===== src/rtl/text_scanout_pkg.sv =====
// Shared definitions for the text-mode scanout: cell word layout, bus widths, FSM encoding.
package text_scanout_pkg;

  localparam int RA_W   = 13;
  localparam int FA_W   = 11;
  localparam int CELL_W = 18;

  localparam int BL_HI = 17, BL_LO = 16;
  localparam int BG_HI = 15, BG_LO = 12;
  localparam int FG_HI = 11, FG_LO = 8;
  localparam int CH_HI = 7,  CH_LO = 0;

  typedef enum logic [2:0] {
    ST_IDLE     = 3'd0,
    ST_PREFETCH = 3'd1,
    ST_READY    = 3'd2,
    ST_ACTIVE   = 3'd3,
    ST_BLANK    = 3'd4
  } state_e;

  // Field order matches the cell word above the character byte.
  typedef struct packed {
    logic [1:0] bl;
    logic [3:0] bg;
    logic [3:0] fg;
  } attr_t;

  function automatic attr_t cell_attr(input logic [CELL_W-1:0] w);
    return attr_t'(w[BL_HI:FG_LO]);
  endfunction

  function automatic logic [7:0] cell_char(input logic [CELL_W-1:0] w);
    return w[CH_HI:CH_LO];
  endfunction

endpackage


===== src/rtl/text_pixel_shifter.sv =====
// Glyph-row shifter for one 8-pixel cell plus its attribute register and colour select.
module text_pixel_shifter
  import text_scanout_pkg::*;
(
  input  logic       clk_i,
  input  logic       rst_ni,
  input  logic       load_i,
  input  logic       shift_i,
  input  logic       blink_i,
  input  logic [7:0] glyph_i,
  input  attr_t      attr_i,
  output logic [3:0] pix_o
);

  logic [7:0] sh_q;
  attr_t      attr_q;
  logic [3:0] fg, bg;

  always_ff @(posedge clk_i or negedge rst_ni) begin
    if (!rst_ni) begin
      sh_q   <= '0;
      attr_q <= '0;
    end else if (load_i) begin
      sh_q   <= glyph_i;
      attr_q <= attr_i;
    end else if (shift_i) begin
      sh_q   <= {sh_q[6:0], 1'b0};
    end
  end

  // Reverse video first, so a blinking reversed cell blanks to its swapped background.
  always_comb begin
    fg = attr_q.bl[1] ? attr_q.bg : attr_q.fg;
    bg = attr_q.bl[1] ? attr_q.fg : attr_q.bg;
    if (attr_q.bl[0] && blink_i) pix_o = bg;
    else                         pix_o = sh_q[7] ? fg : bg;
  end

endmodule


===== src/rtl/text_scanout.sv =====
// Text-mode scanout: cell RAM -> font ROM -> pixel shifter. Define TEXT_SCANOUT_BLINK_EN
// to add the frame counter that drives blinking cells (BL[0]).
module text_scanout
  import text_scanout_pkg::*;
#(
  parameter int COLS   = 120,
  parameter int ROWS   = 61,
  parameter int CELL_H = 8
) (
  input  logic              clk50,
  input  logic              rst_n,
  input  logic              frame_start,
  input  logic              line_start,
  input  logic              de,
  output logic [RA_W-1:0]   RAddr,
  input  logic [CELL_W-1:0] RData,
  output logic [FA_W-1:0]   FAddr,
  input  logic [7:0]        FData,
  output logic [3:0]        pix_color,
  output logic              pix_valid,
  output logic              underrun
);

  localparam int CW = $clog2(COLS + 1);
  localparam int RW = $clog2(ROWS + 1);
  localparam int GW = ($clog2(CELL_H) > 3) ? $clog2(CELL_H) : 3;

  state_e          state_q, state_d;
  logic [2:0]      vld_pipe_q;
  logic [RA_W-1:0] raddr_q, row_base_q;
  logic [CW-1:0]   col_q;
  logic [2:0]      px_q;
  logic [RW-1:0]   row_q;
  logic [GW-1:0]   gline_q;
  attr_t           nattr_q;
  logic [7:0]      nglyph_q, ld_glyph;
  logic [3:0]      pix_q, sh_pix;
  logic            pv_q, under_q, blink;
  logic            ls_acc, go, shift, last_px, line_end, row_end, frame_end, issue, load;

  always_ff @(posedge clk50 or negedge rst_n) begin
    if (!rst_n) state_q <= ST_IDLE;
    else        state_q <= state_d;
  end

  always_comb begin
    state_d = state_q;
    if (frame_start)  state_d = ST_IDLE;
    else if (ls_acc)  state_d = ST_PREFETCH;
    else begin
      case (state_q)
        ST_PREFETCH: if (vld_pipe_q[2]) state_d = ST_READY;
        ST_READY:    if (de)            state_d = ST_ACTIVE;
        ST_ACTIVE:   if (line_end)      state_d = frame_end ? ST_BLANK : ST_IDLE;
        default:     state_d = state_q;
      endcase
    end
  end

  // vld_pipe_q: [0] address on RAddr, [1] RData valid, [2] FData valid.
  always_comb begin
    ls_acc    = line_start && !frame_start && (state_q != ST_BLANK);
    go        = !frame_start && !ls_acc;
    shift     = de && (state_q == ST_READY || state_q == ST_ACTIVE);
    last_px   = shift && (px_q == 3'd7);
    line_end  = go && last_px && (col_q == CW'(COLS - 1));
    row_end   = (gline_q == GW'(CELL_H - 1));
    frame_end = row_end && (row_q == RW'(ROWS - 1));
    issue     = !frame_start &&
                (ls_acc || (shift && px_q == 3'd0 && col_q != CW'(COLS - 1)));
    load      = go && ((state_q == ST_PREFETCH && vld_pipe_q[2]) || (last_px && !line_end));
    ld_glyph  = (state_q == ST_PREFETCH) ? FData : nglyph_q;
  end

  always_ff @(posedge clk50 or negedge rst_n) begin
    if (!rst_n) begin
      vld_pipe_q <= '0;
      raddr_q    <= '0;
      row_base_q <= '0;
      col_q      <= '0;
      px_q       <= '0;
      row_q      <= '0;
      gline_q    <= '0;
      nattr_q    <= '0;
      nglyph_q   <= '0;
      pix_q      <= '0;
      pv_q       <= 1'b0;
      under_q    <= 1'b0;
    end else begin
      vld_pipe_q <= go ? {vld_pipe_q[1:0], issue} : {2'b00, issue};
      if (issue)         raddr_q  <= ls_acc ? row_base_q : raddr_q + RA_W'(1);
      if (vld_pipe_q[1]) nattr_q  <= cell_attr(RData);
      if (vld_pipe_q[2]) nglyph_q <= FData;
      if (ls_acc) begin
        px_q  <= '0;
        col_q <= '0;
      end else if (shift) begin
        px_q <= px_q + 3'd1;
        if (last_px) col_q <= col_q + CW'(1);
      end
      // Row base steps by COLS so the cell address never needs a multiply.
      if (frame_start) begin
        row_q      <= '0;
        gline_q    <= '0;
        row_base_q <= '0;
      end else if (line_end) begin
        if (row_end) begin
          gline_q    <= '0;
          row_q      <= row_q + RW'(1);
          row_base_q <= row_base_q + RA_W'(COLS);
        end else begin
          gline_q <= gline_q + GW'(1);
        end
      end
      pix_q <= shift ? sh_pix : 4'h0;
      pv_q  <= de;
      if (de && !(state_q inside {ST_READY, ST_ACTIVE, ST_BLANK})) under_q <= 1'b1;
    end
  end

`ifdef TEXT_SCANOUT_BLINK_EN
  logic [7:0] fcnt_q;
  always_ff @(posedge clk50 or negedge rst_n) begin
    if (!rst_n)           fcnt_q <= '0;
    else if (frame_start) fcnt_q <= fcnt_q + 8'd1;
  end
  assign blink = fcnt_q[5];
`else
  assign blink = 1'b0;
`endif

  text_pixel_shifter u_shift (
    .clk_i   (clk50),
    .rst_ni  (rst_n),
    .load_i  (load),
    .shift_i (shift),
    .blink_i (blink),
    .glyph_i (ld_glyph),
    .attr_i  (nattr_q),
    .pix_o   (sh_pix)
  );

  assign RAddr     = raddr_q;
  assign FAddr     = vld_pipe_q[1] ? {cell_char(RData), gline_q[2:0]} : '0;
  assign pix_color = pix_q;
  assign pix_valid = pv_q;
  assign underrun  = under_q;

endmodule

===== config.mk =====
export PLATFORM = ihp-sg13g2
export DESIGN_NAME = text_scanout
export DESIGN_NICKNAME = d
export VERILOG_FILES = /design/src/rtl/text_scanout_pkg.sv /design/src/rtl/text_pixel_shifter.sv /design/src/rtl/text_scanout.sv
export SDC_FILE = /design/constraint.sdc
export NUM_CORES = 1
export LEC_CHECK = 0
export BUFFER_PORTS_ARGS = -buffer_cell sg13g2_buf_4
export CORE_ASPECT_RATIO = 1.5
export CORE_MARGIN = 35
export CORE_UTILIZATION = 55
export CTS_CLUSTER_SIZE = 7
export DETAILED_ROUTE_END_ITERATION = 16
export PLACE_DENSITY = 0.76
export RECOVER_POWER = 50
export SYNTH_ARGS = -nofsm -noshare
export SYNTH_HDL_FRONTEND = slang
export SYNTH_SLANG_ARGS = --single-unit

===== constraint.sdc =====
create_clock -name clk50 -period 2.8 [get_ports clk50]
set_input_delay 0.28 -clock clk50 [delete_from_list [all_inputs] [get_ports clk50]]
set_output_delay 0.28 -clock clk50 [all_outputs]
set_load 0.01 [all_outputs]

==> summary.md, run 1 <==
| Metric | Value |
|---|---|
| Reg2Reg Depth | `8` |
| Total power | `0.00316 W` |
| Metal2 GRT Util | `14.8%` |
| Metal2 WL | `8510 um` |
| Post-CTS Setup Repair Bufs | `0` |
| Vias in the first global route | `3,150` |
| Total GRT Usage | `5.26%` |
| # diodes | `0` |
| Worst Setup Start Kind | `register` |
| GR Util Metal4 | `0.190%` |
| Synthesis-to-layout area growth | `17.8%` |
| Die width | `168 um` |
| RSZ-0062 raised after global routing | `no` |
| Main synth FF type | `dfrbpq_1` |
| Grt total ovfl | `0` |
| HPWL after DPL | `11,100 um` |
| Fin. Hold Viols | `0` |
| Max cap viols | `0` |
| Final max-slew violation count | `0` |
| Initial Util | `56.7%` |
| WHS Endpoint | `pix_valid` |
| Metal4 Wirelength | `373 um` |
| Die Y | `217 um` |
| Fin crit period | `1.84 ns` |
| Worst path cell trace | `nand3_1 -> nor4_2 -> buf_1 -> buf_1 -> nand4_1 -> buf_1 -> nor4_2 -> mux2_1` |
| Net switching power | `0.000453 W` |
| Initial antenna violation count | `0` |
| Power Density | `337 nW/um^2` |
| Sequential-to-total area share from yosys stat | `54.1%` |
| Register area | `4310 um^2` |
| # nets final | `524` |
| Max-fanout violation count | `1` |
| Share of cells above drive strength 1 | `13.4%` |
| Rel. slew slack | `85.4%` |
| Global routing's busiest layer | `Metal2` |
| Max Clk Rate | `545 MHz` |
| Grt Metal3 use | `6.93%` |
| Slowest cell delay on critical path | `0.31 ns` |
| Synth top cells by count | `dfrbpq_1 (88), mux2_1 (51), nor2_1 (25), o21ai_1 (25), nand2_1 (22)` |
| Hold Path Stages | `1` |
| Longest Clk Path Bufs | `2` |
| Multi-input logic area | `3200 um^2` |
| Pleak | `360 nW` |
| Sequential share of power | `56.8%` |
| CP max stage cell | `nor4_2` |
| Run status | `finished, violations left` |
| Setup violations, final | `0` |
| FF-to-FF End | `row_base_q[12]` |
| Top cell type's share of synthesized area | `54.1%` |
| Syn avg cell area | `19.7 um^2` |
| Vias per cell | `6.29` |
| Worst-skew pair later-pin latency | `0.30 ns` |
| Final period utilization | `65.6%` |
| Clk sink count | `88` |
| Actual slew at the worst max-slew pin | `0.366 ns` |
| # port buffers | `59` |
| Synthesized flop and latch total | `88` |
| VDD IR max | `3.44 mV` |
| 1st-iter DRT viols | `146` |
| Synth warnings | `1` |
| Syn Nets | `435` |
| CTS Buf Count | `17` |
| TritonRoute pass-1 iters | `4` |
| Core region area | `14,100 um^2` |
| CTS Root Cell | `buf_8` |
| Fillers | `656` |
| R2R setup slack | `0.96 ns` |
| DIE AREA | `36,600 um^2` |
| Wire length on Metal3 | `5100 um` |
| Synth cell types | `34` |
| Min-Delay Path Class | `in2reg` |
| Required time of the critical path | `2.98 ns` |
| CTS tree | `done` |
| Core Rows | `38` |
| DR WL/cell | `28.0 um` |
| Switching share of power | `14.3%` |
| CTS Hold Bufs | `0` |
| Via Count | `3,138` |
| Reg-to-Reg Start | `col_q[0]` |
| Worst-path fanout max | `8` |
| CTS-repair resized insts | `0` |
| Final WL | `14,000 um` |
| # IOs | `61` |
| First-pass GRT wire length | `21,700 um` |
| Clock skew | `0.00866 ns` |
| Hold path start | `de` |
| CP Capture Type | `register` |
| Pin count of the biggest net entering global routing | `17` |
| Well Taps | `0` |
| Int Pwr | `0.00271 W` |
| Most used cell, CP | `buf_1` |
| Yosys top cell by area | `dfrbpq_1` |
| Clock share of power | `39.2%` |
| Crit Path Class | `reg2reg` |
| Mapped Cells | `404` |
| Comb pwr share | `4.0%` |
| Residual DRC | `0` |
| Count leader, synth | `dfrbpq_1` |
| Setup TNS | `0 ns` |
| Worst-path clk slew | `0.03 ns` |
| GP Congestion | `0.498` |
| Failing checks | `fanout limit` |
| H-tree levels | `4` |
| Antenna-violating nets left | `0` |
| Critical Path AT | `2.01 ns` |
| Synth Cell Area | `7970 um^2` |
| Top cells by area, synth | `dfrbpq_1 (54%), mux2_1 (12%), xnor2_1 (3.5%), o21ai_1 (2.8%), buf_8 (2.7%)` |
==> routing by layer <==
layer,vias to the layer above,part of all wire (%)
Metal1,1654,-
Metal2,1426,61
Metal3,58,36
Metal4,0,2.7
Metal5,-,0
==> stage by stage <==
stage | hold slack (ns) | cell area, um^2 | cells | worst slack (ns) | util [%]
6_report | 0.160 | 9380 | 499 | 0.964 | 66.7
5_1_grt | 0.154 | 9380 | 499 | 0.779 | 66.7
4_1_cts | 0.0934 | 9510 | 499 | 0.939 | 67.6
3_5_place_dp | 0.248 | 8710 | 474 | 0.968 | 62.0
3_3_place_gp | 0.247 | 8710 | 474 | 1.01 | 62.0
2_1_floorplan | 0.244 | 7970 | 404 | 1.53 | -
==> state kept, by name, summed over array words and instances (netlist names), 4 cells and up <==
signal,flops
RAddr,13
col_q,7
nattr_q,9
nglyph_q,8
pix_color,4
row_base_q,10
row_q,6
u_shift.attr_q,9
u_shift.sh_q,8
==> layout make-up <==
type | count | share of cell area (%)
clock buffer | 17 | 7.99
clock inverter | 8 | 0.464
inverter | 10 | 0.580
multi-input combinational | 277 | 34.1
sequential | 88 | 45.9
timing repair buffer | 99 | 10.9
==> power groups by stage <==
stage / clock network (W) / registers [W] / logic [W]
after floorplan: 0 / 0.00180 / 0.0000695
after global placement: 0 / 0.00181 / 0.000126
after detailed placement: 0 / 0.00181 / 0.000129
after CTS: 0.00126 / 0.00180 / 0.000131
after global routing: 0.00130 / 0.00180 / 0.000139
final: 0.00124 / 0.00180 / 0.000126
==> worst max path at each step <==
stage | start | to | slack (ns) | cells past startpoint
6_report | col_q[0] | row_base_q[12] | 0.96 | 8
3_3_place_gp | col_q[0] | row_base_q[12] | 1.01 | 8
3_5_place_dp | col_q[0] | row_base_q[12] | 0.97 | 8
4_1_cts | col_q[0] | row_base_q[12] | 0.94 | 8
2_1_floorplan | de | row_base_q[12] | 1.53 | 7
5_1_grt | col_q[0] | row_base_q[5] | 0.78 | 8
==> logic make-up after synthesis <==
logic type,Yosys count,share of synthesized area [%]
xor gates and xnor gates,30,5.46
muxes,51,11.6
and+or+nand+nor,150,17.7
AOI/OAI and AO/OA,46,5.37
buffers and inverters,39,5.71
DFF,88,54.1
==> cells in the final DEF (no fill, tap or decap), types with 2 or more instances in the layout <==
cell      instances
dfrbpq_1         88
nor2b_1           7
a21oi_1          18
nand2b_1          8
and2_1           17
nand3b_1          2
nor3_1           12
buf_16           16
buf_1            57
nand4_1          11
nor2_1           25
or3_1             6
and4_1            3
or2_1             6
mux2_1           51
nand3_1          14
nor4_1            7
xor2_1           11
or3_2             2
nor4_2            2
or4_1             2
o21ai_1          25
buf_4            42
nand2_1          22
inv_1            18
xnor2_1          19
==> critical path: cells and delay by family (launching register included) <==
| kind | cells | cell delay, ns |
|---|---|---|
| and+or+nand+nor | 4 | 0.79 |
| buffers and inverters | 3 | 0.53 |
| DFF | 1 | 0.22 |
| muxes | 1 | 0.18 |
Note: power is estimated with default switching activity, not from simulation.
==> run 2, diff against run 1 <==
==> constraint.sdc (replaced) <==
create_clock -name clk50 -period 1.75 [get_ports clk50]
set_input_delay 0.175 -clock clk50 [delete_from_list [all_inputs] [get_ports clk50]]
set_output_delay 0.175 -clock clk50 [all_outputs]
set_load 0.01 [all_outputs]
==> run 2 against run 1 <==
Combinational power is 65% higher. The flow still finishes with violations (fanout limit). Power rose by 61%. Sequential cell count unchanged. Critical path type is now in2reg.
==> summary.md, run 2 (synthesized netlist as in run 1, its figures left out) <==
| Metric | Value |
|---|---|
| Max cap viols | `0` |
| VDD IR max | `4.96 mV` |
| Synthesis-to-layout area growth | `19.7%` |
| CTS-repair resized insts | `0` |
| Failing checks | `fanout limit` |
| Pleak | `359 nW` |
| Final WL | `14,400 um` |
| Clock skew | `0.00866 ns` |
| DIE AREA | `36,600 um^2` |
| # IOs | `61` |
| TritonRoute pass-1 iters | `4` |
| Worst-path clk slew | `0.03 ns` |
| Worst-skew pair later-pin latency | `0.30 ns` |
| Grt total ovfl | `0` |
| Setup TNS | `0 ns` |
| Vias per cell | `6.29` |
| Most frequent cells in the layout | `dfrbpq_1 (88), buf_4 (53), mux2_1 (51)` |
| CP Capture Type | `register` |
| CTS Root Cell | `buf_8` |
| GP Congestion | `0.498` |
| Crit Path Class | `in2reg` |
| Worst slack, placed | `0.280 ns` |
| # diodes | `0` |
| Core Rows | `38` |
| Required time of the critical path | `1.93 ns` |
| Fin crit period | `1.55 ns` |
| Via Count | `3,191` |
| First-pass GRT wire length | `22,200 um` |
| Longest Clk Path Bufs | `2` |
| Power Density | `532 nW/um^2` |
| Max-fanout violation count | `1` |
| Rel. slew slack | `87.4%` |
| Antenna-violating nets left | `0` |
| Total GRT Usage | `5.36%` |
| Pin count of the biggest net entering global routing | `17` |
| Initial Util | `56.7%` |
| RSZ-0062 raised after global routing | `no` |
| Most common cell after layout, fill and taps aside | `dfrbpq_1` |
| Share of cells above drive strength 1 | `16.0%` |
| # port buffers | `59` |
| Fillers | `617` |
| Fin util | `67.8%` |
| Fin Hold WS | `0.0683 ns` |
| Vias in the first global route | `3,240` |
| HPWL after DPL | `11,200 um` |
| Setup violations, final | `0` |
| Well Taps | `0` |
| H-tree levels | `4` |
| Critical Path AT | `1.73 ns` |
| Worst-path fanout max | `8` |
| Die width | `168 um` |
| Max Clk Rate | `644 MHz` |
| 1st-iter DRT viols | `163` |
| Core region area | `14,100 um^2` |
| Final period utilization | `88.7%` |
| Min-Delay Path Class | `in2reg` |
| Residual DRC | `0` |
| Worst Slack Setup Final | `0.198 ns` |
| CTS tree | `done` |
| Clk sink count | `88` |
| Fin. Hold Viols | `0` |
| Run status | `finished, violations left` |
| Initial antenna violation count | `0` |
| Actual slew at the worst max-slew pin | `0.315 ns` |
| CTS Buf Count | `17` |
| DR WL/cell | `28.4 um` |
| Worst Setup Start Kind | `primary input` |
| Max reg flops | `13` |
| Final max-slew violation count | `0` |
| # nets final | `532` |
| Die Y | `217 um` |
-- run 2: cell types whose count changed in the layout (fill, tap and decap cells not counted), sizes merged --
cell,delta
dlygate4sd3,+1
buf,+7
-- run 2: per-stage QoR --
step	cells	area [um^2]	power, W
after floorplan	404	7970	0.00300
after global placement	481	8770	0.00310
after detailed placement	481	8770	0.00311
after CTS	507	9580	0.00511
after global routing	507	9540	0.00520
final	507	9540	0.00508
-- run 2: layout make-up --
type / instances / area, um^2 / area share, %
Clock buffer: 17 / 749 / 7.86
Clock inverter: 8 / 43.5 / 0.457
Inverter: 10 / 54.4 / 0.571
Multi-Input combinational cell: 277 / 3200 / 33.6
Sequential cell: 88 / 4310 / 45.2
Timing Repair Buffer: 107 / 1180 / 12.3
-- run 2: what timing repair did --
item / CTS / global route
endpoints found under the setup margin: 0 / 0
hold buffers: 1 / 0
setup buffers: 0 / 0
endpoints found under the hold margin: 1 / 0
-- run 2: worst max-delay path, stage by stage --
cell,delay (ns)
dlygate4sd3_1,0.35
buf_4,0.10
nand3b_1,0.25
nand2b_1,0.23
buf_2,0.16
buf_1,0.09
nor3_1,0.12
xor2_1,0.14
mux2_1,0.10
-- run 2: worst paths after layout --
kind                       slack (ns)            end  cells after the start          start
max reg2reg                      0.26       RAddr[9]                      7     state_q[1]
min                              0.07     nattr_q[7]                      2      RData[15]
max                              0.20       RAddr[9]                      9             de
min in group asynchronous        0.19      RAddr[12]                      1          rst_n
max in group asynchronous        1.00      pix_valid                      4          rst_n
min reg2reg                      0.27  vld_pipe_q[1]                      1  vld_pipe_q[0]
-- run 2: per-layer routing --
metal	wire length, um	global-route usage [%]
Metal2	8680	15.2
Metal3	5230	6.94
Metal5	0	0
Metal4	476	0.190
-- run 2: power breakdown --
group / internal, W / switching (W) / total [W]
registers: 0.00284 / 0.0000342 / 0.00287
logic: 0.000119 / 0.0000890 / 0.000208
clock network: 0.00138 / 0.000613 / 0.00199
==> run 3, diff against run 2 <==
--- a/config.mk
+++ b/config.mk
@@ -11,7 +11,7 @@
 export CORE_UTILIZATION = 55
 export CTS_CLUSTER_SIZE = 7
 export DETAILED_ROUTE_END_ITERATION = 16
-export PLACE_DENSITY = 0.76
+export PLACE_DENSITY = 0.87
 export RECOVER_POWER = 50
 export SYNTH_ARGS = -nofsm -noshare
 export SYNTH_HDL_FRONTEND = slang
==> run 3 against run 2 <==
The flow still finishes with violations (fanout limit). Final cell count increased by 0.20%. Clock power about the same. Non-clock buffer count increased by 1. Clock-buffer cell count unchanged. Maximum frequency decreased by 4.7%. Sequential share of layout area about the same. Largest cell class unchanged.
==> summary.md, run 3 (synthesized netlist as in run 1, its figures left out) <==
| Metric | Value |
|---|---|
| Setup TNS | `0 ns` |
| Die width | `168 um` |
| CTS-repair resized insts | `0` |
| Worst-path clk slew | `0.03 ns` |
| Final WL | `14,900 um` |
| Die Y | `217 um` |
| Worst slack, placed | `0.204 ns` |
| Final max-slew violation count | `0` |
| Failing checks | `fanout limit` |
| Max-fanout violation count | `1` |
| Grt total ovfl | `0` |
| Max reg flops | `13` |
| DR WL/cell | `29.2 um` |
| TritonRoute pass-1 iters | `4` |
| CTS Root Cell | `buf_8` |
| Core Rows | `38` |
| Share of cells above drive strength 1 | `15.6%` |
| CTS tree | `done` |
| Longest Clk Path Bufs | `2` |
| Actual slew at the worst max-slew pin | `0.335 ns` |
| # nets final | `533` |
| CP Capture Type | `register` |
| DIE AREA | `36,600 um^2` |
| Hold path start | `RData[15]` |
| # port buffers | `59` |
| H-tree levels | `4` |
| Vias per cell | `6.43` |
| Vias in the first global route | `3,328` |
| Crit Path Class | `in2reg` |
| Final Cell Area | `9530 um^2` |
| Power Density | `533 nW/um^2` |
| CTS Buf Count | `17` |
| Max cap viols | `0` |
| CTS Hold Bufs | `1` |
| Pleak | `359 nW` |
| Setup violations, final | `0` |
| Final period utilization | `93.0%` |
| Core region area | `14,100 um^2` |
| Initial Util | `56.7%` |
| Worst-skew pair later-pin latency | `0.29 ns` |
| # diodes | `0` |
| GP Congestion | `0.490` |
| Clk sink count | `88` |
| 1st-iter DRT viols | `256` |
| Post-CTS Setup Repair Bufs | `0` |
| Required time of the critical path | `1.92 ns` |
| Antenna-violating nets left | `0` |
| HPWL after DPL | `11,300 um` |
| First-pass GRT wire length | `23,200 um` |
| Run status | `finished, violations left` |
| Beginning of the critical path | `de` |
| Clock skew | `0.00386 ns` |
| Via Count | `3,265` |
| Fin util | `67.8%` |
| Total GRT Usage | `5.59%` |
| Most common cell after layout, fill and taps aside | `dfrbpq_1` |
| Worst Setup Start Kind | `primary input` |
| # IOs | `61` |
| Worst-path fanout max | `7` |
| RSZ-0062 raised after global routing | `no` |
| Most frequent cells in the layout | `dfrbpq_1 (88), buf_1 (53), mux2_1 (51), buf_4 (51)` |
| Well Taps | `0` |
| Max Clk Rate | `614 MHz` |
| Min-Delay Path Class | `in2reg` |
| Critical Path AT | `1.80 ns` |
| Fin crit period | `1.63 ns` |
| Pin count of the biggest net entering global routing | `17` |
| Residual DRC | `0` |
| VDD IR max | `6.33 mV` |
| Reg-to-Reg Start | `state_q[1]` |
| Fin. Hold Viols | `0` |
| Synthesis-to-layout area growth | `19.6%` |
| Worst Slack Setup Final | `0.122 ns` |
| Initial antenna violation count | `0` |
| Rel. slew slack | `86.6%` |
| Area after DPL | `8790 um^2` |
==> run 3: cell types whose count changed in the layout (fill, tap and decap cells not counted), sizes merged <==
cell	previous run	this run
buf	123	124
==> run 3: critical path: stages <==
cell           delay, ns
dlygate4sd3_1       0.35
buf_4               0.11
nand3b_1            0.19
buf_1               0.17
nand2b_1            0.23
buf_1               0.15
nor4_1              0.18
xnor2_1             0.14
a21oi_1             0.10
==> run 3: path summary, 6_finish.rpt <==
kind	end	slack [ns]	cells past startpoint
worst max-delay path	RAddr[11]	0.12	9
worst min-delay path	nattr_q[7]	0.07	2
worst max register to register	RAddr[11]	0.17	7
worst min register to register	vld_pipe_q[1]	0.27	1
max in group asynchronous	pix_color[1]	0.87	4
min in group asynchronous	RAddr[12]	0.18	1
==> run 3: layer usage <==
layer	wire, um	GRT usage, %	vias up
Metal5	0	0	-
Metal4	795	0	0
Metal3	5450	7.30	106
Metal2	8610	16.0	1494
Metal1	-	-	1665
==> run 3: stage by stage <==
step,hold WS (ns),std cells,power (W)
floorplan,0.207,404,0.00300
global placement,0.266,482,0.00309
detailed placement,0.266,482,0.00311
CTS,0.0494,508,0.00510
global route,0.0424,508,0.00520
finish,0.0700,508,0.00508
==> run 3: report_power, final <==
group	internal, W	switching [W]
Sequential	0.00284	0.0000355
Combinational	0.000119	0.0000884
Clock	0.00138	0.000616
==> run 3: layout make-up <==
type                       count  area, um^2
fill                         616        4540
sequential                    88        4310
multi-input combinational    277        3200
timing repair buffer         108        1170
clock buffer                  17         749
inverter                      10        54.4
clock inverter                 8        43.5
